Note: the PDK is modified. The flow below ran on IHP SG13G2 with a modified .lib file, in which the cells' delays, pin capacitances and power were randomly rescaled. The results are therefore not those of the original IHP SG13G2. The other PDK files (.lef, .gds, wire RC) are unchanged.

==> src/rtl/temac_cfg_pkg.sv <==
// Shared constants for the TEMAC configuration register window:
// register offsets, AXI response codes and the enable bit position.
package temac_cfg_pkg;

  localparam logic [31:0] OFF_ID        = 32'h0000_0000;
  localparam logic [31:0] OFF_RCW1      = 32'h0000_0404;
  localparam logic [31:0] OFF_TCW       = 32'h0000_0408;
  localparam logic [31:0] OFF_FILT_PORT = 32'h0000_0500;
  localparam logic [31:0] OFF_STATUS    = 32'h0000_0504;

  localparam logic [1:0] RESP_OKAY   = 2'b00;
  localparam logic [1:0] RESP_SLVERR = 2'b10;
  localparam logic [1:0] RESP_DECERR = 2'b11;

  localparam int EN_BIT = 28;

  typedef enum logic [2:0] {
    REG_ID,
    REG_RCW1,
    REG_TCW,
    REG_FILT_PORT,
    REG_STATUS,
    REG_NONE
  } reg_sel_e;

  // Offset must already be masked to the decoded window, word aligned.
  function automatic reg_sel_e decode_off(input logic [31:0] off);
    reg_sel_e sel;
    case (off)
      OFF_ID:        sel = REG_ID;
      OFF_RCW1:      sel = REG_RCW1;
      OFF_TCW:       sel = REG_TCW;
      OFF_FILT_PORT: sel = REG_FILT_PORT;
      OFF_STATUS:    sel = REG_STATUS;
      default:       sel = REG_NONE;
    endcase
    return sel;
  endfunction

endpackage

==> src/rtl/axil_wstrb_merge.sv <==
// Byte-lane merge of a stored value with write data under byte strobes.
// W must be a multiple of 8.
module axil_wstrb_merge #(
  parameter int W = 32
) (
  input  logic [W-1:0]   old_i,
  input  logic [W-1:0]   wdata_i,
  input  logic [W/8-1:0] wstrb_i,
  output logic [W-1:0]   merged_o
);

  for (genvar b = 0; b < W / 8; b++) begin : g_lane
    assign merged_o[8*b +: 8] = wstrb_i[b] ? wdata_i[8*b +: 8] : old_i[8*b +: 8];
  end

endmodule

==> src/rtl/temac_cfg_axil_slave.sv <==
// AXI4-Lite responder for the TEMAC configuration window (ID, RCW1, TCW,
// UDP filter port, STATUS). Independent write and read channels.
module temac_cfg_axil_slave
  import temac_cfg_pkg::*;
#(
  parameter int          ADDR_W   = 12,
  parameter logic [31:0] ID_VALUE = 32'h5544_5046,
  parameter logic [31:0] RCW1_RST = 32'h0000_0000,
  parameter logic [31:0] TCW_RST  = 32'h0000_0000,
  parameter logic [15:0] PORT_RST = 16'd0
) (
  input  logic        clk,
  input  logic        rst_n,
  input  logic [31:0] s_axi_awaddr,
  input  logic        s_axi_awvalid,
  output logic        s_axi_awready,
  input  logic [31:0] s_axi_wdata,
  input  logic [3:0]  s_axi_wstrb,
  input  logic        s_axi_wvalid,
  output logic        s_axi_wready,
  output logic [1:0]  s_axi_bresp,
  output logic        s_axi_bvalid,
  input  logic        s_axi_bready,
  input  logic [31:0] s_axi_araddr,
  input  logic        s_axi_arvalid,
  output logic        s_axi_arready,
  output logic [31:0] s_axi_rdata,
  output logic [1:0]  s_axi_rresp,
  output logic        s_axi_rvalid,
  input  logic        s_axi_rready,
  input  logic        stat_link_up,
  input  logic [15:0] stat_frames_dropped,
  output logic        rx_enable,
  output logic        tx_enable,
  output logic [15:0] filt_udp_port
);

  localparam logic [31:0] ADDR_MASK = 32'((64'd1 << ADDR_W) - 64'd1) & 32'hFFFF_FFFC;

  logic        aw_full_q, aw_full_d;
  logic [31:0] aw_off_q, aw_off_d;
  logic        w_full_q, w_full_d;
  logic [31:0] w_data_q, w_data_d;
  logic [3:0]  w_strb_q, w_strb_d;
  logic        bvalid_q, bvalid_d;
  logic [1:0]  bresp_q, bresp_d;
  logic        rvalid_q, rvalid_d;
  logic [31:0] rdata_q, rdata_d;
  logic [1:0]  rresp_q, rresp_d;
  logic [31:0] rcw1_q, rcw1_d;
  logic [31:0] tcw_q, tcw_d;
  logic [15:0] port_q, port_d;

  logic [31:0] rcw1_merged, tcw_merged;
  logic [15:0] port_merged;
  logic [31:0] status_word;
  logic        commit;

  axil_wstrb_merge #(.W(32)) u_merge_rcw1 (
    .old_i   (rcw1_q),
    .wdata_i (w_data_q),
    .wstrb_i (w_strb_q),
    .merged_o(rcw1_merged)
  );

  axil_wstrb_merge #(.W(32)) u_merge_tcw (
    .old_i   (tcw_q),
    .wdata_i (w_data_q),
    .wstrb_i (w_strb_q),
    .merged_o(tcw_merged)
  );

  // Only the low two lanes exist in storage; upper lanes are discarded.
  axil_wstrb_merge #(.W(16)) u_merge_port (
    .old_i   (port_q),
    .wdata_i (w_data_q[15:0]),
    .wstrb_i (w_strb_q[1:0]),
    .merged_o(port_merged)
  );

  assign status_word = {15'b0, stat_link_up, stat_frames_dropped};
  assign commit      = aw_full_q & w_full_q & ~bvalid_q;

  always_comb begin
    aw_full_d = aw_full_q;
    aw_off_d  = aw_off_q;
    w_full_d  = w_full_q;
    w_data_d  = w_data_q;
    w_strb_d  = w_strb_q;
    bvalid_d  = bvalid_q;
    bresp_d   = bresp_q;
    rcw1_d    = rcw1_q;
    tcw_d     = tcw_q;
    port_d    = port_q;

    if (s_axi_awvalid && !aw_full_q) begin
      aw_full_d = 1'b1;
      aw_off_d  = s_axi_awaddr & ADDR_MASK;
    end
    if (s_axi_wvalid && !w_full_q) begin
      w_full_d = 1'b1;
      w_data_d = s_axi_wdata;
      w_strb_d = s_axi_wstrb;
    end

    if (commit) begin
      bvalid_d = 1'b1;
      case (decode_off(aw_off_q))
        REG_RCW1: begin
          rcw1_d  = rcw1_merged;
          bresp_d = RESP_OKAY;
        end
        REG_TCW: begin
          tcw_d   = tcw_merged;
          bresp_d = RESP_OKAY;
        end
        REG_FILT_PORT: begin
          port_d  = port_merged;
          bresp_d = RESP_OKAY;
        end
        REG_ID, REG_STATUS: bresp_d = RESP_SLVERR;
        default:            bresp_d = RESP_DECERR;
      endcase
    end

    // Entries stay occupied until the response is taken, which holds the readies low.
    if (bvalid_q && s_axi_bready) begin
      bvalid_d  = 1'b0;
      aw_full_d = 1'b0;
      w_full_d  = 1'b0;
    end
  end

  always_comb begin
    rvalid_d = rvalid_q;
    rdata_d  = rdata_q;
    rresp_d  = rresp_q;
    if (s_axi_arvalid && !rvalid_q) begin
      rvalid_d = 1'b1;
      rresp_d  = RESP_OKAY;
      case (decode_off(s_axi_araddr & ADDR_MASK))
        REG_ID:        rdata_d = ID_VALUE;
        REG_RCW1:      rdata_d = rcw1_q;
        REG_TCW:       rdata_d = tcw_q;
        REG_FILT_PORT: rdata_d = {16'b0, port_q};
        REG_STATUS:    rdata_d = status_word;
        default: begin
          rdata_d = 32'b0;
          rresp_d = RESP_DECERR;
        end
      endcase
    end else if (rvalid_q && s_axi_rready) begin
      rvalid_d = 1'b0;
    end
  end

  always_ff @(posedge clk or negedge rst_n) begin
    if (!rst_n) begin
      aw_full_q <= 1'b0;
      aw_off_q  <= 32'b0;
      w_full_q  <= 1'b0;
      w_data_q  <= 32'b0;
      w_strb_q  <= 4'b0;
      bvalid_q  <= 1'b0;
      bresp_q   <= RESP_OKAY;
      rvalid_q  <= 1'b0;
      rdata_q   <= 32'b0;
      rresp_q   <= RESP_OKAY;
      rcw1_q    <= RCW1_RST;
      tcw_q     <= TCW_RST;
      port_q    <= PORT_RST;
    end else begin
      aw_full_q <= aw_full_d;
      aw_off_q  <= aw_off_d;
      w_full_q  <= w_full_d;
      w_data_q  <= w_data_d;
      w_strb_q  <= w_strb_d;
      bvalid_q  <= bvalid_d;
      bresp_q   <= bresp_d;
      rvalid_q  <= rvalid_d;
      rdata_q   <= rdata_d;
      rresp_q   <= rresp_d;
      rcw1_q    <= rcw1_d;
      tcw_q     <= tcw_d;
      port_q    <= port_d;
    end
  end

  assign s_axi_awready = ~aw_full_q;
  assign s_axi_wready  = ~w_full_q;
  assign s_axi_bvalid  = bvalid_q;
  assign s_axi_bresp   = bresp_q;
  assign s_axi_arready = ~rvalid_q;
  assign s_axi_rvalid  = rvalid_q;
  assign s_axi_rdata   = rdata_q;
  assign s_axi_rresp   = rresp_q;
  assign rx_enable     = rcw1_q[EN_BIT];
  assign tx_enable     = tcw_q[EN_BIT];
  assign filt_udp_port = port_q;

endmodule

==> config.mk <==
export PLATFORM = ihp-sg13g2
export DESIGN_NAME = temac_cfg_axil_slave
export DESIGN_NICKNAME = d
export VERILOG_FILES = /design/src/rtl/temac_cfg_pkg.sv /design/src/rtl/axil_wstrb_merge.sv /design/src/rtl/temac_cfg_axil_slave.sv
export SDC_FILE = /design/constraint.sdc
export NUM_CORES = 1
export LEC_CHECK = 0
export ABC_CLOCK_PERIOD_IN_PS = 2000
export BUFFER_PORTS_ARGS = -buffer_cell sg13g2_buf_4
export CORE_AREA = 25 25 206 209
export CTS_BUF_LIST = sg13g2_buf_16
export DETAILED_ROUTE_END_ITERATION = 6
export DIE_AREA = 0 0 231 234
export LIB_FILES = /design/modified/sg13g2_stdcell_typ_1p20V_25C.lib
export SKIP_LAST_GASP = 1
export SLEW_MARGIN = 20
export SYNTH_ARGS = -nofsm -noshare
export SYNTH_HDL_FRONTEND = slang
export SYNTH_SLANG_ARGS = --single-unit
==> constraint.sdc <==
create_clock -name clk -period 2 [get_ports clk]
set_input_delay 0.1 -clock clk [delete_from_list [all_inputs] [get_ports clk]]
set_output_delay 0.1 -clock clk [all_outputs]
set_load 0.05 [all_outputs]
==> ihp-sg13g2_excerpts/config.mk <==
# Some lines of ihp-sg13g2/config.mk
# A value set with ?= is a default, which the design's own settings replace.
export DONT_USE_CELLS += \
sg13g2_lgcp_1 \
sg13g2_sighold \
sg13g2_slgcp_1 \
sg13g2_dfrbp_2
export IO_PLACER_V ?= Metal2
export IO_PLACER_H ?= Metal3
export MIN_ROUTING_LAYER    ?= Metal2
export MAX_ROUTING_LAYER    ?= Metal5
==> ihp-sg13g2_excerpts/tech.lef <==
# Some lines of ihp-sg13g2/lef/sg13g2_tech.lef
LAYER Metal1
  TYPE ROUTING ;
  DIRECTION HORIZONTAL ;
  PITCH 0.42 ;
  WIDTH 0.16 ;
END Metal1
LAYER Metal2
  TYPE ROUTING ;
  DIRECTION VERTICAL ;
  PITCH 0.48 ;
  WIDTH 0.20 ;
END Metal2
LAYER Metal3
  TYPE ROUTING ;
  DIRECTION HORIZONTAL ;
  PITCH 0.42 ;
  WIDTH 0.20 ;
END Metal3
LAYER Metal4
  TYPE ROUTING ;
  DIRECTION VERTICAL ;
  PITCH 0.48 ;
  WIDTH 0.20 ;
END Metal4
LAYER Metal5
  TYPE ROUTING ;
  DIRECTION HORIZONTAL ;
  PITCH 0.42 ;
  WIDTH 0.20 ;
END Metal5
# Some lines of ihp-sg13g2/lef/sg13g2_stdcell.lef
SITE CoreSite
  CLASS CORE ;
  SIZE 0.48 BY 3.78 ;
END CoreSite
==> ihp-sg13g2_excerpts/setRC.tcl <==
# Some lines of ihp-sg13g2/setRC.tcl
# Resistance in kohm and capacitance in pF, per um of wire. Final timing uses extracted values instead.
set_layer_rc -layer Metal2 -resistance 2.53519E-03 -capacitance 1.69121E-04
set_layer_rc -layer Metal3 -resistance 1.54329E-03 -capacitance 1.82832E-04
set_layer_rc -layer Metal4 -resistance 6.31424E-04 -capacitance 1.66454E-04
set_layer_rc -layer Metal5 -resistance 6.84051E-04 -capacitance 8.57431E-05
set_wire_rc -signal -resistance 2.07259E-03 -capacitance 1.73072E-04
set_wire_rc -clock -resistance 2.48603E-03 -capacitance 1.44812E-04
==> ihp-sg13g2_excerpts/modified/cells.lib <==
/* modified .lib: these are not the original PDK's values */
/* Excerpt of the modified library that the flow read. It holds, for a selection of cell families,
   the type with the most total area after synthesis of run 1. Some cells of the worst setup path
   after synthesis of run 1 are included. Some of that path's arcs have their delay table, with only
   the index points near the path's slews and loads. Further tables are examples, with their first
   few index points only. Everything else is left out. */
/* /design/modified/sg13g2_stdcell_typ_1p20V_25C.lib (modified) */
library (sg13g2_stdcell_typ_1p20V_25C) {
  delay_model : table_lookup;
  capacitive_load_unit (1,pf);
  leakage_power_unit : "1pW";
  time_unit : "1ns";
  voltage_unit : "1V";
  nom_voltage : 1.2;
  power_lut_template (POWER_7x7ds1) {
    variable_1 : input_transition_time;
    variable_2 : total_output_net_capacitance;
  }
  lu_table_template (TIMING_DELAY_7x7ds1) {
    variable_1 : input_net_transition;
    variable_2 : total_output_net_capacitance;
  }
  power_lut_template (passive_POWER_7x1ds1) {
    variable_1 : input_transition_time;
  }
  cell (sg13g2_a22oi_1) {
    area : 10.8486;
    cell_leakage_power : 162.472;
    pin (Y) {
      direction : "output";
      function : "!((A1*A2)+(B1*B2))";
      timing () {
        related_pin : "A1";
        timing_sense : negative_unate;
        timing_type : combinational;
        cell_rise (TIMING_DELAY_7x7ds1) {
          index_1 ("0.0186, 0.0966, 0.174");
          index_2 ("0.001, 0.0234");
          values ( \
            "0.0529938, 0.181839", \
            "0.0803874, 0.214479", \
            "0.0966775, 0.241647" \
          );
        }
      }
      internal_power () {
        related_pin : "B2";
        rise_power (POWER_7x7ds1) {
          index_1 ("0.0186, 0.0966, 0.174");
          index_2 ("0.001, 0.0234, 0.039");
          values ( \
            "0.00177469, 0.00194227, 0.00193418", \
            "0.00159308, 0.0017872, 0.00182863", \
            "0.00162902, 0.00177388, 0.00176803" \
          );
        }
      }
    }
    pin (A1) {
      direction : "input";
      capacitance : 0.00310361;
      rise_capacitance : 0.00308057;
      fall_capacitance : 0.00312665;
    }
    pin (A2) {
      direction : "input";
      capacitance : 0.00309569;
      rise_capacitance : 0.00314706;
      fall_capacitance : 0.00304433;
    }
    pin (B1) {
      direction : "input";
      capacitance : 0.00303787;
      rise_capacitance : 0.00317505;
      fall_capacitance : 0.0029007;
    }
    pin (B2) {
      direction : "input";
      capacitance : 0.00301539;
      rise_capacitance : 0.00307879;
      fall_capacitance : 0.002952;
    }
  }
  cell (sg13g2_and2_1) {
    area : 9.072;
    cell_leakage_power : 155.499;
    pin (X) {
      direction : "output";
      function : "(A*B)";
      timing () {
        related_pin : "A";
        timing_sense : positive_unate;
        timing_type : combinational;
        cell_rise (TIMING_DELAY_7x7ds1) {
          index_1 ("0.0186, 0.0966, 0.174");
          index_2 ("0.001, 0.0234");
          values ( \
            "0.0994462, 0.202623", \
            "0.147731, 0.252368", \
            "0.179416, 0.285293" \
          );
        }
      }
    }
    pin (A) {
      direction : "input";
      capacitance : 0.00269511;
      rise_capacitance : 0.00269703;
      fall_capacitance : 0.00269318;
    }
    pin (B) {
      direction : "input";
      capacitance : 0.00268829;
      rise_capacitance : 0.00274487;
      fall_capacitance : 0.0026317;
    }
  }
  cell (sg13g2_buf_1) {
    area : 7.2576;
    cell_leakage_power : 138.999;
    pin (X) {
      direction : "output";
      function : "A";
      timing () {
        related_pin : "A";
        timing_sense : positive_unate;
        timing_type : combinational;
        cell_rise (TIMING_DELAY_7x7ds1) {
          index_1 ("0.0186, 0.0966");
          index_2 ("0.001, 0.0234, 0.039");
          values ( \
            "0.0487069, 0.113009, 0.155713", \
            "0.0813148, 0.146243, 0.189017" \
          );
        }
      }
    }
    pin (A) {
      direction : "input";
      capacitance : 0.00199178;
      rise_capacitance : 0.0020176;
      fall_capacitance : 0.00196596;
    }
  }
  cell (sg13g2_dfrbpq_1) {
    area : 48.9888;
    cell_leakage_power : 668.776;
    pin (Q) {
      direction : "output";
      function : "IQ";
      timing () {
        related_pin : "CLK";
        timing_sense : non_unate;
        timing_type : rising_edge;
        cell_rise (TIMING_DELAY_7x7ds1) {
          index_1 ("0.0186, 0.0966");
          index_2 ("0.039, 0.0648");
          values ( \
            "0.384064, 0.488276", \
            "0.439544, 0.543237" \
          );
        }
      }
    }
    pin (CLK) {
      direction : "input";
      capacitance : 0.00335131;
      rise_capacitance : 0.00359291;
      fall_capacitance : 0.00306944;
      internal_power () {
        rise_power (passive_POWER_7x1ds1) {
          index_1 ("0.0186, 0.0966");
          values ( \
            "0.00961072, 0.00927463" \
          );
        }
      }
    }
    pin (D) {
      direction : "input";
      capacitance : 0.00171774;
      rise_capacitance : 0.00170553;
      fall_capacitance : 0.00172996;
    }
    pin (RESET_B) {
      direction : "input";
      capacitance : 0.00615486;
      rise_capacitance : 0.00616687;
      fall_capacitance : 0.00614484;
    }
    ff (IQ,IQN) {
      clear : "RESET_B'";
      clocked_on : "CLK";
      next_state : "D";
    }
  }
  cell (sg13g2_inv_1) {
    area : 5.4432;
    cell_leakage_power : 90.7246;
    pin (Y) {
      direction : "output";
      function : "!(A)";
      timing () {
        related_pin : "A";
        timing_sense : negative_unate;
        timing_type : combinational;
        cell_fall (TIMING_DELAY_7x7ds1) {
          index_1 ("0.174, 0.3294");
          index_2 ("0.039, 0.0648");
          values ( \
            "0.19421, 0.257259", \
            "0.257358, 0.333877" \
          );
        }
      }
    }
    pin (A) {
      direction : "input";
      capacitance : 0.00243733;
      rise_capacitance : 0.00248132;
      fall_capacitance : 0.00239335;
    }
  }
  cell (sg13g2_mux2_1) {
    area : 18.144;
    cell_leakage_power : 197.071;
    pin (X) {
      direction : "output";
      function : "(!S*A0)+(S*A1)";
      timing () {
        related_pin : "A0";
        timing_sense : positive_unate;
        timing_type : combinational;
        cell_rise (TIMING_DELAY_7x7ds1) {
          index_1 ("0.0186, 0.0966, 0.174");
          index_2 ("0.001, 0.0234, 0.039");
          values ( \
            "0.0832059, 0.157582, 0.204333", \
            "0.120608, 0.195335, 0.242187", \
            "0.14606, 0.221728, 0.26873" \
          );
        }
      }
      internal_power () {
        related_pin : "S";
        rise_power (POWER_7x7ds1) {
          index_1 ("0.0186, 0.0966");
          index_2 ("0.001, 0.0234");
          values ( \
            "0.00599067, 0.00624186", \
            "0.00593038, 0.00616884" \
          );
        }
      }
    }
    pin (A0) {
      direction : "input";
      capacitance : 0.00316983;
      rise_capacitance : 0.00321823;
      fall_capacitance : 0.00312141;
    }
    pin (A1) {
      direction : "input";
      capacitance : 0.00328846;
      rise_capacitance : 0.00333667;
      fall_capacitance : 0.00324024;
    }
    pin (S) {
      direction : "input";
      capacitance : 0.00575735;
      rise_capacitance : 0.00581011;
      fall_capacitance : 0.00570459;
    }
  }
  cell (sg13g2_nand2_1) {
    area : 7.2576;
    cell_leakage_power : 85.3079;
    pin (Y) {
      direction : "output";
      function : "!(A*B)";
      timing () {
        related_pin : "B";
        timing_sense : negative_unate;
        timing_type : combinational;
        cell_rise (TIMING_DELAY_7x7ds1) {
          index_1 ("0.174, 0.3294");
          index_2 ("0.001, 0.0234");
          values ( \
            "0.10616, 0.270641", \
            "0.135324, 0.357985" \
          );
        }
      }
    }
    pin (A) {
      direction : "input";
      capacitance : 0.00245304;
      rise_capacitance : 0.00248849;
      fall_capacitance : 0.00241759;
    }
    pin (B) {
      direction : "input";
      capacitance : 0.0025314;
      rise_capacitance : 0.00263163;
      fall_capacitance : 0.00243117;
    }
  }
  cell (sg13g2_nor4_2) {
    area : 21.7728;
    cell_leakage_power : 213.502;
    pin (Y) {
      direction : "output";
      function : "!(A+B+C+D)";
      timing () {
        related_pin : "A";
        timing_sense : negative_unate;
        timing_type : combinational;
        cell_rise (TIMING_DELAY_7x7ds1) {
          index_1 ("0.0186, 0.0966, 0.174");
          index_2 ("0.001, 0.0468, 0.078");
          values ( \
            "0.146789, 0.50967, 0.753052", \
            "0.180391, 0.543998, 0.788254", \
            "0.202374, 0.569783, 0.814316" \
          );
        }
      }
    }
    pin (A) {
      direction : "input";
      capacitance : 0.00529817;
      rise_capacitance : 0.00523696;
      fall_capacitance : 0.00535937;
    }
    pin (B) {
      direction : "input";
      capacitance : 0.00525979;
      rise_capacitance : 0.00524383;
      fall_capacitance : 0.00527574;
    }
    pin (C) {
      direction : "input";
      capacitance : 0.0052183;
      rise_capacitance : 0.00524414;
      fall_capacitance : 0.00519245;
    }
    pin (D) {
      direction : "input";
      capacitance : 0.00509125;
      rise_capacitance : 0.00526119;
      fall_capacitance : 0.00492132;
    }
  }
  cell (sg13g2_o21ai_1) {
    area : 9.072;
    cell_leakage_power : 100.046;
    pin (Y) {
      direction : "output";
      function : "!((A1+A2)*B1)";
      timing () {
        related_pin : "A1";
        timing_sense : negative_unate;
        timing_type : combinational;
        cell_fall (TIMING_DELAY_7x7ds1) {
          index_1 ("0.0966, 0.174");
          index_2 ("0.001, 0.0234");
          values ( \
            "0.114943, 0.277191", \
            "0.141121, 0.323888" \
          );
        }
      }
    }
    pin (A1) {
      direction : "input";
      capacitance : 0.00364127;
      rise_capacitance : 0.00374131;
      fall_capacitance : 0.00354123;
    }
    pin (A2) {
      direction : "input";
      capacitance : 0.00360785;
      rise_capacitance : 0.00380974;
      fall_capacitance : 0.00340595;
    }
    pin (B1) {
      direction : "input";
      capacitance : 0.0034664;
      rise_capacitance : 0.00356359;
      fall_capacitance : 0.00336921;
    }
  }
  cell (sg13g2_or2_1) {
    area : 9.072;
    cell_leakage_power : 134.427;
    pin (X) {
      direction : "output";
      function : "(A+B)";
      timing () {
        related_pin : "A";
        timing_sense : positive_unate;
        timing_type : combinational;
        cell_rise (TIMING_DELAY_7x7ds1) {
          index_1 ("0.0186, 0.0966, 0.174, 0.3294");
          index_2 ("0.001, 0.0234");
          values ( \
            "0.060876, 0.132128", \
            "0.101013, 0.17283", \
            "0.126897, 0.199653", \
            "0.164363, 0.239167" \
          );
        }
      }
    }
    pin (A) {
      direction : "input";
      capacitance : 0.00301187;
      rise_capacitance : 0.00300035;
      fall_capacitance : 0.00302339;
    }
    pin (B) {
      direction : "input";
      capacitance : 0.00280249;
      rise_capacitance : 0.00286573;
      fall_capacitance : 0.00273923;
    }
  }
  cell (sg13g2_xnor2_1) {
    area : 14.5152;
    cell_leakage_power : 276.569;
    pin (Y) {
      direction : "output";
      function : "!(A^B)";
      timing () {
        related_pin : "A";
        timing_sense : non_unate;
        timing_type : combinational;
        cell_rise (TIMING_DELAY_7x7ds1) {
          index_1 ("0.0186, 0.0966, 0.174");
          index_2 ("0.001, 0.0234, 0.039");
          values ( \
            "0.0533082, 0.182687, 0.27082", \
            "0.080299, 0.214211, 0.302701", \
            "0.0970663, 0.24144, 0.330694" \
          );
        }
      }
    }
    pin (A) {
      direction : "input";
      capacitance : 0.0053407;
      rise_capacitance : 0.00537223;
      fall_capacitance : 0.00530917;
    }
    pin (B) {
      direction : "input";
      capacitance : 0.00483389;
      rise_capacitance : 0.00485413;
      fall_capacitance : 0.00481366;
    }
  }
}
# results with the modified .lib
=== Word-level counts from Yosys, hierarchy flattened ===
Cells that the tools add are included.

* Bitwise logic cells: 6
* Equality and inequality tests: 16
* Reduce and logical (&&, ||, !) cells: 29
* Muxes and demuxes: 15

{| class="wikitable"
|+ Operator list
! cell !! number
|-
| one-hot mux 32 bit (5 select lines) || 1
|-
| equality test 10 x 9 -> 1 bit, second input constant || 8
|-
| zero test 32 bit || 2
|-
| one-hot mux 3 bit (5 select lines) || 2
|-
| AND reduction 3 bit || 10
|-
| equality test 3 x 2 -> 1 bit, second input constant || 4
|-
| 2-to-1 mux 1 bit || 8
|-
| nonzero test 2 bit || 4
|-
| equality test 3 x 1 -> 1 bit, second input constant || 2
|-
| equality test 3 bit, second input constant || 2
|-
| zero test 3 bit || 2
|-
| 2-to-1 mux 3 bit || 2
|-
| logical AND 1 bit || 5
|-
| OR reduction 5 bit || 1
|-
| inverter 1 bit || 4
|-
| one-hot mux 2 bit (2 select lines) || 1
|-
| zero test 1 bit || 3
|-
| OR reduction 3 bit || 1
|-
| bitwise AND 1 bit || 2
|-
| 2-to-1 mux 2 bit || 1
|-
| OR reduction 2 bit || 1
|}

* Bits in registers: 166
* Output and inout port bits: 59
* Word-level logic and storage cells: 86
* Input bits: 124

=== Depth between registers and ports, before layout ===
Gate-level depths: netlist of run 1.

* Depth after elaboration: 6
* Depth in mapped cells: 8
* Gate-level depth less buffers: 5

=== Hierarchy ===
Synthesis of run 1 repeated with hierarchy kept, for this count alone.

* Cells, all modules: 665
* Area total of the unflattened synthesis: 15286.9 um^2

{| class="wikitable"
|+ By module, submodules not included
! module !! seq. area each (um^2) !! area an instance (um^2) !! cells each !! instances
|-
| temac_cfg_axil_slave || 8083.2 || 13381.8 || 575 || 1
|-
| axil_wstrb_merge (u_merge_rcw1 ...) || 0.0 || 762.0 || 36 || 2
|-
| axil_wstrb_merge (u_merge_port) || 0.0 || 381.0 || 18 || 1
|}

=== Worst setup path before layout of run 1 ===
No wires, ideal clock.

* Path kind: register to register
* Start point: reg rvalid_q, in the netlist s_axi_rvalid
* End point: reg rdata_q[10], in the netlist s_axi_rdata[10]
* Clock period less this slack: 1.635 ns
* Buffers on the path: 2
* Setup time: 0.199 ns
* Arrival: 1.436 ns
* Stages on the path, launching flop included: 7
* Slack: 0.365 ns
* Required time: 1.801 ns
* Cells stage by stage: dfrbpq_1 -> inv_1 -> nand2_1 -> buf_1 -> or2_1 -> buf_1 -> o21ai_1

* Word-level cells in the longest chain between the ends: 2

{| class="wikitable"
|+ Ends and longest elaborated chain
! what !! RTL line !! RTL
|-
| start, declared || temac_cfg_axil_slave.sv:47 || <nowiki>logic rvalid_q, rvalid_d;</nowiki>
|-
| start signal, assigned || temac_cfg_axil_slave.sv:180 || <nowiki>rvalid_q <= rvalid_d;</nowiki>
|-
| zero test 1 bit || temac_cfg_axil_slave.sv:138 || <nowiki>if (s_axi_arvalid && !rvalid_q) begin</nowiki>
|-
| logical AND 1 bit || temac_cfg_axil_slave.sv:138 ||
|-
| end signal, assigned || temac_cfg_axil_slave.sv:181 || <nowiki>rdata_q <= rdata_d;</nowiki>
|-
| end, declared || temac_cfg_axil_slave.sv:48 || <nowiki>logic [31:0] rdata_q, rdata_d;</nowiki>
|}

Every way passes these cells.
A chain may end at the register's enable or synchronous reset.

=== Final worst setup path of run 1 ===
* Start point: reg aw_off_q[9]
* End point: reg tcw_q[24]

* Word-level cells in the longest chain between the ends: 5
* Elaborated cells on any way between the ends: 9
* Those cells by class: eq/ne: 5; mux: 2; reduce/logical: 2

{| class="wikitable"
|+ Ends and longest elaborated chain
! what !! RTL line !! RTL
|-
| start, declared || temac_cfg_axil_slave.sv:41 || <nowiki>logic [31:0] aw_off_q, aw_off_d;</nowiki>
|-
| start signal, assigned || temac_cfg_axil_slave.sv:174 || <nowiki>aw_off_q <= aw_off_d;</nowiki>
|-
| zero test 32 bit or equality test 10 x 9 -> 1 bit (tied branches) || temac_cfg_pkg.sv:29 || <nowiki>case (off)</nowiki>
|-
| one-hot mux 3 bit (5 select lines) (*) || temac_cfg_pkg.sv:29 ||
|-
| 2-to-1 mux 3 bit (*) || temac_cfg_axil_slave.sv:106 || <nowiki>if (commit) begin</nowiki>
|-
| equality test 3 x 2 -> 1 bit (*) || temac_cfg_axil_slave.sv:108 || <nowiki>case (decode_off(aw_off_q))</nowiki>
|-
| AND reduction 3 bit (no source line) (*) || n/a ||
|-
| end signal, assigned || temac_cfg_axil_slave.sv:184 || <nowiki>tcw_q <= tcw_d;</nowiki>
|-
| end, declared || temac_cfg_axil_slave.sv:51 || <nowiki>logic [31:0] tcw_q, tcw_d;</nowiki>
|}

Every way passes the cells marked *; elsewhere a longest branch is shown, timed or not. The select of a mux whose other input is x is not followed.

=== The excerpt's cells in the synthesized netlist of run 1 ===
{| class="wikitable"
|+ Cells by type
! cell !! number !! total area (um^2)
|-
| dfrbpq_1 || 165 || 8083.2
|-
| mux2_1 || 132 || 2395.0
|-
| a22oi_1 || 40 || 433.9
|-
| buf_1 || 28 || 203.2
|-
| nand2_1 || 27 || 196.0
|-
| o21ai_1 || 18 || 163.3
|-
| inv_1 || 17 || 92.5
|-
| nor4_2 || 4 || 87.1
|-
| or2_1 || 7 || 63.5
|-
| and2_1 || 3 || 27.2
|-
| xnor2_1 || 1 || 14.5
|-
| other types (19) || 106 || 1183.0
|-
| all cells || 548 || 12942.4
|}

=== Cell delays on the worst setup path before layout of run 1 ===
No wires, ideal clock.

* Path kind: register to register
* Launch clock arrival: 0.0000 ns

{| class="wikitable"
|+ Arcs
! cell !! timing arc !! edges !! input slew (ns) !! fanout !! load capacitance (pF) !! cell delay (ns) !! arrival at the output (ns)
|-
| dfrbpq_1 || CLK -> Q || rise -> rise || 0.0000 || 2 || 0.0525 || 0.4254 || 0.4254
|-
| inv_1 || A -> Y || rise -> fall || 0.3185 || 3 || 0.0560 || 0.3026 || 0.7280
|-
| nand2_1 || B -> Y || fall -> rise || 0.2291 || 1 || 0.0020 || 0.1249 || 0.8529
|-
| buf_1 || A -> X || rise -> rise || 0.0944 || 9 || 0.0233 || 0.1449 || 0.9978
|-
| or2_1 || A -> X || rise -> rise || 0.1014 || 3 || 0.0095 || 0.1299 || 1.1277
|-
| buf_1 || A -> X || rise -> rise || 0.0548 || 10 || 0.0375 || 0.1670 || 1.2947
|-
| o21ai_1 || A1 -> Y || rise -> fall || 0.1573 || 1 || 0.0017 || 0.1413 || 1.4360
|}

* Arrival: 1.4360 ns
* Required time: 1.8014 ns
* Slack: 0.3654 ns

# results with the modified .lib
==> flow_summary.toml, run 1 <==
[outcome]
outcome = "finished, violations left"
violated_checks = "fanout limit"

[timing]
report.final.slew_viol_count = 0
finalCritPeriodShare_pct = 91.8
fin_crit_ps = 1840
tightest_slew_ps = 404
finalHoldViolations = 0
fmax_mhz = 545
fanout_violations = 1
fin_hold_ws_ps = 46.9
max_slew_margin_pct = 83.9
setup_total_negative_slack_ps = 0
fin_worst_skew_ps = 5.05
rsz_0062_raised_after_global_routing = "no"
finalSetupViolations = 0

[clocking]
worst_setup_hold_path_clk_slew_ps = 20
postCtsResizedCells = 0
clock_latency_ps = 270
clock_tree_from_tritoncts = "done"
clock_path_buffers = 3
cts.sink_count = 165
cts-root-buf = "sg13g2_buf_16"
cts_htree_levels = 5
cts_made_buffers = 49

[yosys]
post-synth-top-area-cell = "sg13g2_dfrbpq_1"
synth_seq_area_share_pct = 62.5
yosys_warnings = 1
synth-seq-cells = 165
netlist_instances = 548
synth_cell_types = 30
syn_nets = 672
syn-cell-area_um2 = 12900
post_synth_main_area_contributors = "sg13g2_dfrbpq_1, sg13g2_mux2_1, sg13g2_a22oi_1"
netlist.area_leader.share_pct = 62.5
syn_area_per_cell_um2 = 23.6

[power_and_ir_drop]
power.share.sequential_pct = 47.9
switching_power_mw = 2.21
ir_worst_vdd_uv = 7980
leakage_power_nw = 892
power.share.combinational_pct = 9.8
pwr-share-clk_pct = 42.3
powerDensity_nw_per_um2 = 598
power_switching_share_pct = 21.2
cell_internal_pwr_mw = 8.22

[layout]
fill_cells = 1680
layout.cells.non_filler = 779
diodes_inserted = 0
synthToLayoutAreaGrowth_pct = 34.6
layout.cell_area.non_filler_um2 = 17400
fin_nets = 900
layout-drive-gt1-share_pct = 26.4

[detailed_routing]
detailroute.via_count = 4986
routedWlPerCell_um = 35.1
drc_errors = 0
drc_violation_total_after_the_first_tritonroute_iteration = 245
first_pass_iters = 4
detail_route.vias_per_cell = 6.40
ant_nets = 0
route.final.wire_length_um = 27300

[critical_path]
r2r-start = "aw_off_q[9]$_DFFE_PN0P_"
worst_setup_path_end_kind = "flip-flop"
reg2reg_setup_slack_ps = 160
criticalPathCategory = "reg2reg"
critical_path.startpoint_type = "flip-flop"
worst-r2r-cell-count = 6
worst_setup_path_endpoint = "tcw_q[24]$_DFFE_PN0P_"
crit_arrival_ps = 1930
worstSetupStartpoint = "aw_off_q[9]$_DFFE_PN0P_"
cp_data_required_time_ps = 2090
critical_path_peak_fanout = 8
endpoint_of_the_worst_slack_reg_to_reg_timing_path = "tcw_q[24]$_DFFE_PN0P_"

[floorplan]
core_area_um2 = 32700
floorplan.tapcells = 0
effective_utilization_at_floorplan_pct = 39.5
die_height_um = 234
dieWidth_um = 231
pin_count = 183
die-area_um2 = 54100
placementRows = 48

[place]
dp_hpwl_um = 21200
place_congestion = 0.539
dp.cells = 722
place.port_buffers = 138
placed_area_um2 = 15100

[global_routing]
most_crowded_layer_after_global_routing = "Metal2"
grt_use_metal4_pct = 0
grt_util_all_layers_pct = 6.78
grt.overflow.total = 0
grt_use_metal3_pct = 10.4
grt_max_degree = 17
global_route_wire_length_before_repair_um = 41600
grt_util_metal2_pct = 17.5
grt_pass1_vias = 5514
grt_antenna_before_repair = 0

[worst_hold_path]
hold_path.class = "in2reg"

[flow_run]
cap_viol_max_count = 0
[layout by cell type (no fill, tap or decap), drive strengths merged]
cell         instances
a21o                22
a221oi              11
mux2               132
a22oi               40
dlygate4sd3          1
nand2b               3
xor2                 1
dfrbpq             165
nand3               11
nand4                1
nor4                 5
o21ai               18
nand2               28
or2                  7
a21oi               13
nor3                10
nand3b               3
inv                 22
and2                 3
xnor2                1
nor2                 8
nor2b                4
buf                269
or4                  1
[state kept, by name, summed over array words and instances, names as in the netlist, 2 cells and up]
| signal | count |
|---|---|
| rcw1_q | 32 |
| s_axi_rdata | 32 |
| tcw_q | 32 |
| w_data_q | 32 |
| filt_udp_port | 16 |
| aw_off_q | 10 |
| w_strb_q | 4 |
| s_axi_bresp | 2 |
[cell usage after synthesis (all sizes together)]
library cell  instances
nor4                  5
nor2b                 4
a21o                 22
nor2                  8
a221oi               11
mux2                132
a22oi                40
or2                   7
inv                  17
xor2                  1
nand4                 1
xnor2                 1
nor3                 10
nand3b                3
and2                  3
nand2                28
nand3                11
or4                   1
a21oi                13
dfrbpq              165
buf                  44
nand2b                3
o21ai                18
[timing repair]
action                                  CTS  global route
endpoints found under the hold margin     2             0
setup buffers                             0             2
hold buffers                              1             0
endpoints found under the setup margin    0             8
[power groups by stage]
stage | registers, mW | clock network [mW] | logic (mW)
2_1_floorplan | 5.03 | 0 | 0.528
3_3_place_gp | 4.99 | 0 | 1.00
3_5_place_dp | 5.03 | 0 | 1.03
4_1_cts | 5.00 | 4.44 | 1.04
5_1_grt | 5.06 | 4.58 | 1.10
6_report | 4.99 | 4.41 | 1.02
[cell families after synthesis]
kind of cell | Yosys count | synth area share [%]
flip-flops | 165 | 62.5
AO/OA/AOI/OAI | 104 | 8.92
XOR/XNOR | 2 | 0.224
AND/OR/NAND/NOR | 84 | 6.07
multiplexers | 132 | 18.5
buffers and inverters | 61 | 3.83
[metal layers]
layer | vias up | wire length, um
Metal5 | - | 0
Metal4 | 0 | 508
Metal3 | 83 | 11900
Metal2 | 2334 | 15000
Metal1 | 2569 | -
[worst max-delay path: stages (launching register included)]
cell and delay, ps:
sg13g2_dfrbpq_1 260, sg13g2_nor4_2 210, sg13g2_nand2_2 220, sg13g2_nor4_2 350, sg13g2_nand2_1 160, sg13g2_buf_1 250, sg13g2_mux2_1 210
[final cells by class]
| class | count | area, um2 | area share (%) |
|---|---|---|---|
| Sequential cell | 165 | 8080 | 46.4 |
| Clock buffer | 49 | 2220 | 12.8 |
| Clock inverter | 5 | 27.2 | 0.156 |
| Timing Repair Buffer | 221 | 2630 | 15.1 |
| Multi-Input combinational cell | 322 | 4370 | 25.1 |
| Inverter | 17 | 92.5 | 0.531 |
[stage by stage]
stage	setup slack (ps)	util (%)	power, mW
final	164	53.2	10.4
after global routing	27.7	53.2	10.7
after CTS	92.5	53.2	10.5
after detailed placement	104	46.2	6.06
after global placement	151	46.2	6.00
after floorplan	365	-	5.56
[worst min-delay path by stage]
| stage | start | endpoint | slack [ps] | cells after the start |
|---|---|---|---|---|
| floorplan | s_axi_bready | aw_full_q$_DFFE_PN0P_ | 190 | 1 |
| global placement | s_axi_bready | aw_full_q$_DFFE_PN0P_ | 270 | 2 |
| detailed placement | s_axi_bready | aw_full_q$_DFFE_PN0P_ | 280 | 2 |
| CTS | s_axi_wdata[25] | w_data_q[25]$_DFFE_PN0P_ | 20 | 2 |
| global route | s_axi_wstrb[1] | w_strb_q[1]$_DFFE_PN0P_ | 9 | 2 |
| finish | s_axi_wvalid | w_full_q$_DFFE_PN0P_ | 50 | 3 |
Note: power is estimated with default switching activity, not from simulation.
==> run 2: changes to the inputs <==
PLACE_DENSITY_LB_ADDON = 0.3   (was unset)
# results with the modified .lib
==> run 2 against run 1 <==
The flow still finishes with violations (fanout limit); core utilization is 0.27 points higher; critical path depth stayed put; sequential share of layout area is 0.24 points lower; first-iteration DRC count is 16% lower; sequential cell count stayed put; global-route usage hardly changed; routed wire length is 0.88% higher; hold slack hardly changed; combinational power hardly changed; die area stayed put; total power is 0.25% higher; register-to-register slack better by 30 ps; critical endpoint is now filt_udp_port[1]$_DFFE_PN0P_; largest cell class unchanged; largest power group unchanged.
==> flow_summary.toml, run 2 (same netlist as run 1, synthesis figures left out) <==
[critical_path]
crit_slowest_cell = "sg13g2_nor4_1"
criticalPathCategory = "reg2reg"
worst_setup_path_end_kind = "flip-flop"
critical_path.startpoint_type = "flip-flop"
cp_data_required_time_ps = 2090
endpoint_of_the_worst_slack_reg_to_reg_timing_path = "filt_udp_port[1]$_DFFE_PN0P_"
cp_slowest_stage_delay_ps = 370
crit_arrival_ps = 1900
crit_chain = "inv_1 -> nand3_1 -> nor4_1 -> nand2_1 -> buf_2 -> mux2_1"
critical_path_peak_fanout = 8
reg2reg_setup_slack_ps = 200
r2r-start = "s_axi_bvalid$_DFFE_PN0P_"
worst_setup_path_endpoint = "filt_udp_port[1]$_DFFE_PN0P_"
worstSetupStartpoint = "s_axi_bvalid$_DFFE_PN0P_"
worst-r2r-cell-count = 6

[detailed_routing]
drc_violation_total_after_the_first_tritonroute_iteration = 207
route.final.wire_length_um = 27600
drc_errors = 0
detail_route.vias_per_cell = 6.40
first_pass_iters = 4
detailroute.via_count = 4995
ant_nets = 0
routedWlPerCell_um = 35.4

[timing]
fmax_mhz = 555
finalSetupViolations = 0
setup_total_negative_slack_ps = 0
fin_crit_ps = 1800
finalHoldViolations = 0
fin_worst_skew_ps = 4.84
max_slew_margin_pct = 85.3
fanout_violations = 1
rsz_0062_raised_after_global_routing = "no"
finalCritPeriodShare_pct = 90.1
fin_hold_ws_ps = 47.4
report.final.slew_viol_count = 0
tightest_slew_ps = 369

[flow_run]
cap_viol_max_count = 0

[power_and_ir_drop]
power.share.sequential_pct = 47.9
design_power_total_mw = 10.5
leakage_power_nw = 898
ir_worst_vdd_uv = 6040
pwr-share-clk_pct = 42.2
power_switching_share_pct = 21.3
cell_internal_pwr_mw = 8.23
powerDensity_nw_per_um2 = 597
power.share.combinational_pct = 9.9
switching_power_mw = 2.22

[worst_hold_path]
hold_path.class = "in2reg"

[layout]
layout.cell_area.non_filler_um2 = 17500
synthToLayoutAreaGrowth_pct = 35.3
layout-drive-gt1-share_pct = 27.7
final_common_cell = "sg13g2_dfrbpq_1"
fill_cells = 1639
most-common-layout-cells = "sg13g2_dfrbpq_1, sg13g2_buf_4, sg13g2_mux2_1"
fin_nets = 901
diodes_inserted = 0

[clocking]
cts_htree_levels = 5
postCtsResizedCells = 0
clock_latency_ps = 270
cts-root-buf = "sg13g2_buf_16"
clock_tree_from_tritoncts = "done"
clock_path_buffers = 3
worst_setup_hold_path_clk_slew_ps = 20
cts.sink_count = 165
cts_made_buffers = 49

[global_routing]
grt_max_degree = 17
grt_util_all_layers_pct = 6.74
grt.overflow.total = 0
grt_antenna_before_repair = 0
global_route_wire_length_before_repair_um = 41400
grt_pass1_vias = 5554

[floorplan]
dieWidth_um = 231
placementRows = 48
core_area_um2 = 32700
die_height_um = 234
pin_count = 183
effective_utilization_at_floorplan_pct = 39.5
floorplan.tapcells = 0
die-area_um2 = 54100

[outcome]
outcome = "finished, violations left"
violated_checks = "fanout limit"

[place]
dp_hpwl_um = 21200
placed_area_um2 = 15200
place_congestion = 0.522
place.port_buffers = 138
==> run 2: cell count changes in the layout (fill, tap and decap cells not counted), sizes merged <==
cell	delta
buf	-1
dlygate4sd3	+2
==> run 2: metal layers <==
metal	track usage (%)	part of all wire [%]	up-vias	wire length, um
Metal5	0	0	-	0
Metal3	10.8	44	54	12200
Metal4	0	1.1	0	298
Metal2	16.8	55	2371	15100
Metal1	-	-	2570	-
==> run 2: critical path, delay by kind of cell (launching register included) <==
kind | cells | cell delay (ps)
multiplexers | 1 | 180
buffers and inverters | 2 | 270
AND/OR/NAND/NOR | 3 | 880
flip-flops | 1 | 290
==> run 2: power groups by stage <==
stage / Clock [mW] / Combinational, mW / Sequential [mW]
3_3_place_gp: 0 / 1.01 / 5.01
2_1_floorplan: 0 / 0.528 / 5.03
6_report: 4.41 / 1.03 / 5.01
4_1_cts: 4.45 / 1.04 / 5.02
5_1_grt: 4.60 / 1.11 / 5.07
3_5_place_dp: 0 / 1.03 / 5.04
==> run 2: repair_timing <==
item | in CTS | in global routing
hold endpoints to repair | 2 | 2
setup buffers | 0 | 3
setup endpoints to repair | 0 | 33
hold buffers | 1 | 2
==> run 2: layout make-up <==
type	count	area [um2]	share of cell area, %
Inverter	17	92.5	0.528
Clock buffer	49	2220	12.7
Multi-Input combinational cell	322	4370	24.9
Timing Repair Buffer	222	2720	15.5
Sequential cell	165	8080	46.2
Clock inverter	5	27.2	0.155
==> run 2: worst min path at each step <==
stage                         from                      end  slack, ps  depth (start not counted)
detailed placement    s_axi_bready    aw_full_q$_DFFE_PN0P_        280                          2
global route        s_axi_wdata[5]  w_data_q[5]$_DFFE_PN0P_         10                          2
finish              s_axi_wdata[8]  w_data_q[8]$_DFFE_PN0P_         50                          2
floorplan             s_axi_bready    aw_full_q$_DFFE_PN0P_        190                          1
global placement      s_axi_bready    aw_full_q$_DFFE_PN0P_        280                          2
CTS                   s_axi_wvalid     w_full_q$_DFFE_PN0P_          2                          3
==> run 2: per-stage QoR <==
| step | std cells | util [%] | worst slack [ps] |
|---|---|---|---|
| finish | 780 | 53.5 | 197 |
| global route | 780 | 53.5 | 90.3 |
| CTS | 775 | 53.3 | 73.5 |
| detailed placement | 720 | 46.4 | 94.1 |
| global placement | 720 | 46.4 | 128 |
| floorplan | 548 | - | 365 |
==> run 3: changes to the inputs <==
GPL_TIMING_DRIVEN = 0   (was unset)
# results with the modified .lib
==> run 3 against run 2 <==
The flow still finishes with violations (fanout limit); core utilization grew 0.29 points; combinational power grew 9%; maximum frequency shrank 0.36%; via count grew 3.9%; clock power is essentially flat; critical endpoint is now s_axi_rdata[13]$_DFFE_PN0P_; sequential cell count is the same; largest power group unchanged; total power grew 0.39%; first-iteration DRC count grew 62%; sequential power shrank 1%; final cell count grew 2.1%; global-route usage grew 0.66 points; clock-buffer cell count is the same.
==> flow_summary.toml, run 3 (same netlist as run 1, synthesis figures left out) <==
[outcome]
violated_checks = "fanout limit"
outcome = "finished, violations left"

[floorplan]
effective_utilization_at_floorplan_pct = 39.5
placementRows = 48
die-area_um2 = 54100
pin_count = 183
floorplan.tapcells = 0
dieWidth_um = 231
die_height_um = 234
core_area_um2 = 32700

[critical_path]
critical_path_peak_fanout = 8
reg2reg_setup_slack_ps = 220
criticalPathCategory = "in2reg"
cp_data_required_time_ps = 2040
critical_path.startpoint_type = "input pin"
worst_setup_path_end_kind = "flip-flop"
crit_arrival_ps = 1850

[place]
dp_hpwl_um = 23600
place_congestion = 0.526
place.port_buffers = 136
placed_area_um2 = 15300

[detailed_routing]
routedWlPerCell_um = 37.9
route.final.wire_length_um = 30200
ant_nets = 0
drc_violation_total_after_the_first_tritonroute_iteration = 336
drc_errors = 0
first_pass_iters = 4
detailroute.via_count = 5191
detail_route.vias_per_cell = 6.52

[global_routing]
grt_pass1_vias = 5633
grt_util_all_layers_pct = 7.40
grt_max_degree = 17
grt_util_metal2_pct = 18.8
most_crowded_layer_after_global_routing = "Metal2"
grt_use_metal3_pct = 11.6
grt_antenna_before_repair = 0
global_route_wire_length_before_repair_um = 44600
grt.overflow.total = 0
grt_use_metal4_pct = 0.0483

[clocking]
postCtsResizedCells = 0
clock_path_buffers = 3
cts_htree_levels = 5
cts_made_buffers = 49
clock_tree_from_tritoncts = "done"
worst_setup_hold_path_clk_slew_ps = 20
cts.sink_count = 165
cts-root-buf = "sg13g2_buf_16"
clock_latency_ps = 270

[power_and_ir_drop]
ir_worst_vdd_uv = 8910
leakage_power_nw = 885
powerDensity_nw_per_um2 = 596

[timing]
finalHoldViolations = 0
finalSetupViolations = 0
fin_crit_ps = 1810
report.final.slew_viol_count = 0
tightest_slew_ps = 352
fanout_violations = 1
finalCritPeriodShare_pct = 90.5
fin_worst_skew_ps = 8.25
max_slew_margin_pct = 86.0
rsz_0062_raised_after_global_routing = "no"
fmax_mhz = 553

[layout]
synthToLayoutAreaGrowth_pct = 36.0
fill_cells = 1697
most-common-layout-cells = "sg13g2_dfrbpq_1, sg13g2_buf_4, sg13g2_mux2_1"
diodes_inserted = 0
layout-drive-gt1-share_pct = 26.4
final_common_cell = "sg13g2_dfrbpq_1"
fin_nets = 917
postLayoutCoreUtil_pct = 53.8
layout.cell_area.non_filler_um2 = 17600

[flow_run]
cap_viol_max_count = 0

[worst_hold_path]
hold_path.class = "in2reg"
run 3: cell types whose count changed in the layout (fill, tap and decap cells not counted):
cell	previous run	this run
sg13g2_buf_1	60	83
sg13g2_buf_8	2	0
sg13g2_dlygate4sd3_1	3	2
sg13g2_buf_4	141	146
sg13g2_buf_2	16	7
run 3: final timing paths:
| check | from | end | cells after the start |
|---|---|---|---|
| min in group asynchronous | rst_n | w_data_q[24]$_DFFE_PN0P_ | 3 |
| worst max register to register | aw_off_q[9]$_DFFE_PN0P_ | filt_udp_port[7]$_DFFE_PN0P_ | 6 |
| max in group asynchronous | rst_n | rcw1_q[31]$_DFFE_PN0P_ | 5 |
| worst min register to register | s_axi_rdata[24]$_DFFE_PN0P_ | s_axi_rdata[24]$_DFFE_PN0P_ | 2 |
| worst max-delay path | s_axi_araddr[3] | s_axi_rdata[13]$_DFFE_PN0P_ | 10 |
| worst min-delay path | s_axi_awvalid | aw_full_q$_DFFE_PN0P_ | 3 |
run 3: metrics by stage:
step           setup TNS [ps]  setup slack [ps]  hold slack [ps]  total power [mW]  cells
3_5_place_dp             -143             -63.0              284              6.11    739
4_1_cts                     0              67.7             19.3              10.5    795
5_1_grt                     0              10.5             12.2              10.8    796
3_3_place_gp                0               171              274              6.01    684
2_1_floorplan               0               365              192              5.56    548
6_report                    0               191             47.1              10.5    796
run 3: report_power, final:
group          internal (mW)  switching (mW)
Sequential              4.64           0.312
Combinational          0.474           0.651
Clock                   3.13            1.29
run 3: worst max-delay path, stage by stage:
cell and delay [ps]:
sg13g2_buf_4 80, sg13g2_nor2b_2 230, sg13g2_and2_1 210, sg13g2_buf_2 100
sg13g2_buf_1 230, sg13g2_buf_1 170, sg13g2_buf_1 230, sg13g2_a221oi_1 190
sg13g2_a21o_1 150, sg13g2_o21ai_1 160
run 3: repair_timing:
action	CTS	global route
endpoints found under the hold margin	2	0
hold buffers	2	0
setup endpoints to repair	0	8
setup buffers	0	1
run 3: layer usage:
metal   vias to the layer above  routed length [um]
Metal5                        -                  17
Metal4                        6                 504
Metal3                       93               13100
Metal2                     2472               16500
Metal1                     2620                   -
run 3: layout make-up:
cell class / count / area [um2] / area share (%)
repair buffers: 194 / 2410 / 13.7
clock buffers: 49 / 2220 / 12.6
clock inverters: 5 / 27.2 / 0.155
inverters: 17 / 92.5 / 0.526
flip-flops and latches: 165 / 8080 / 45.9
plain buffers: 44 / 403 / 2.29
multi-input cells: 322 / 4370 / 24.8
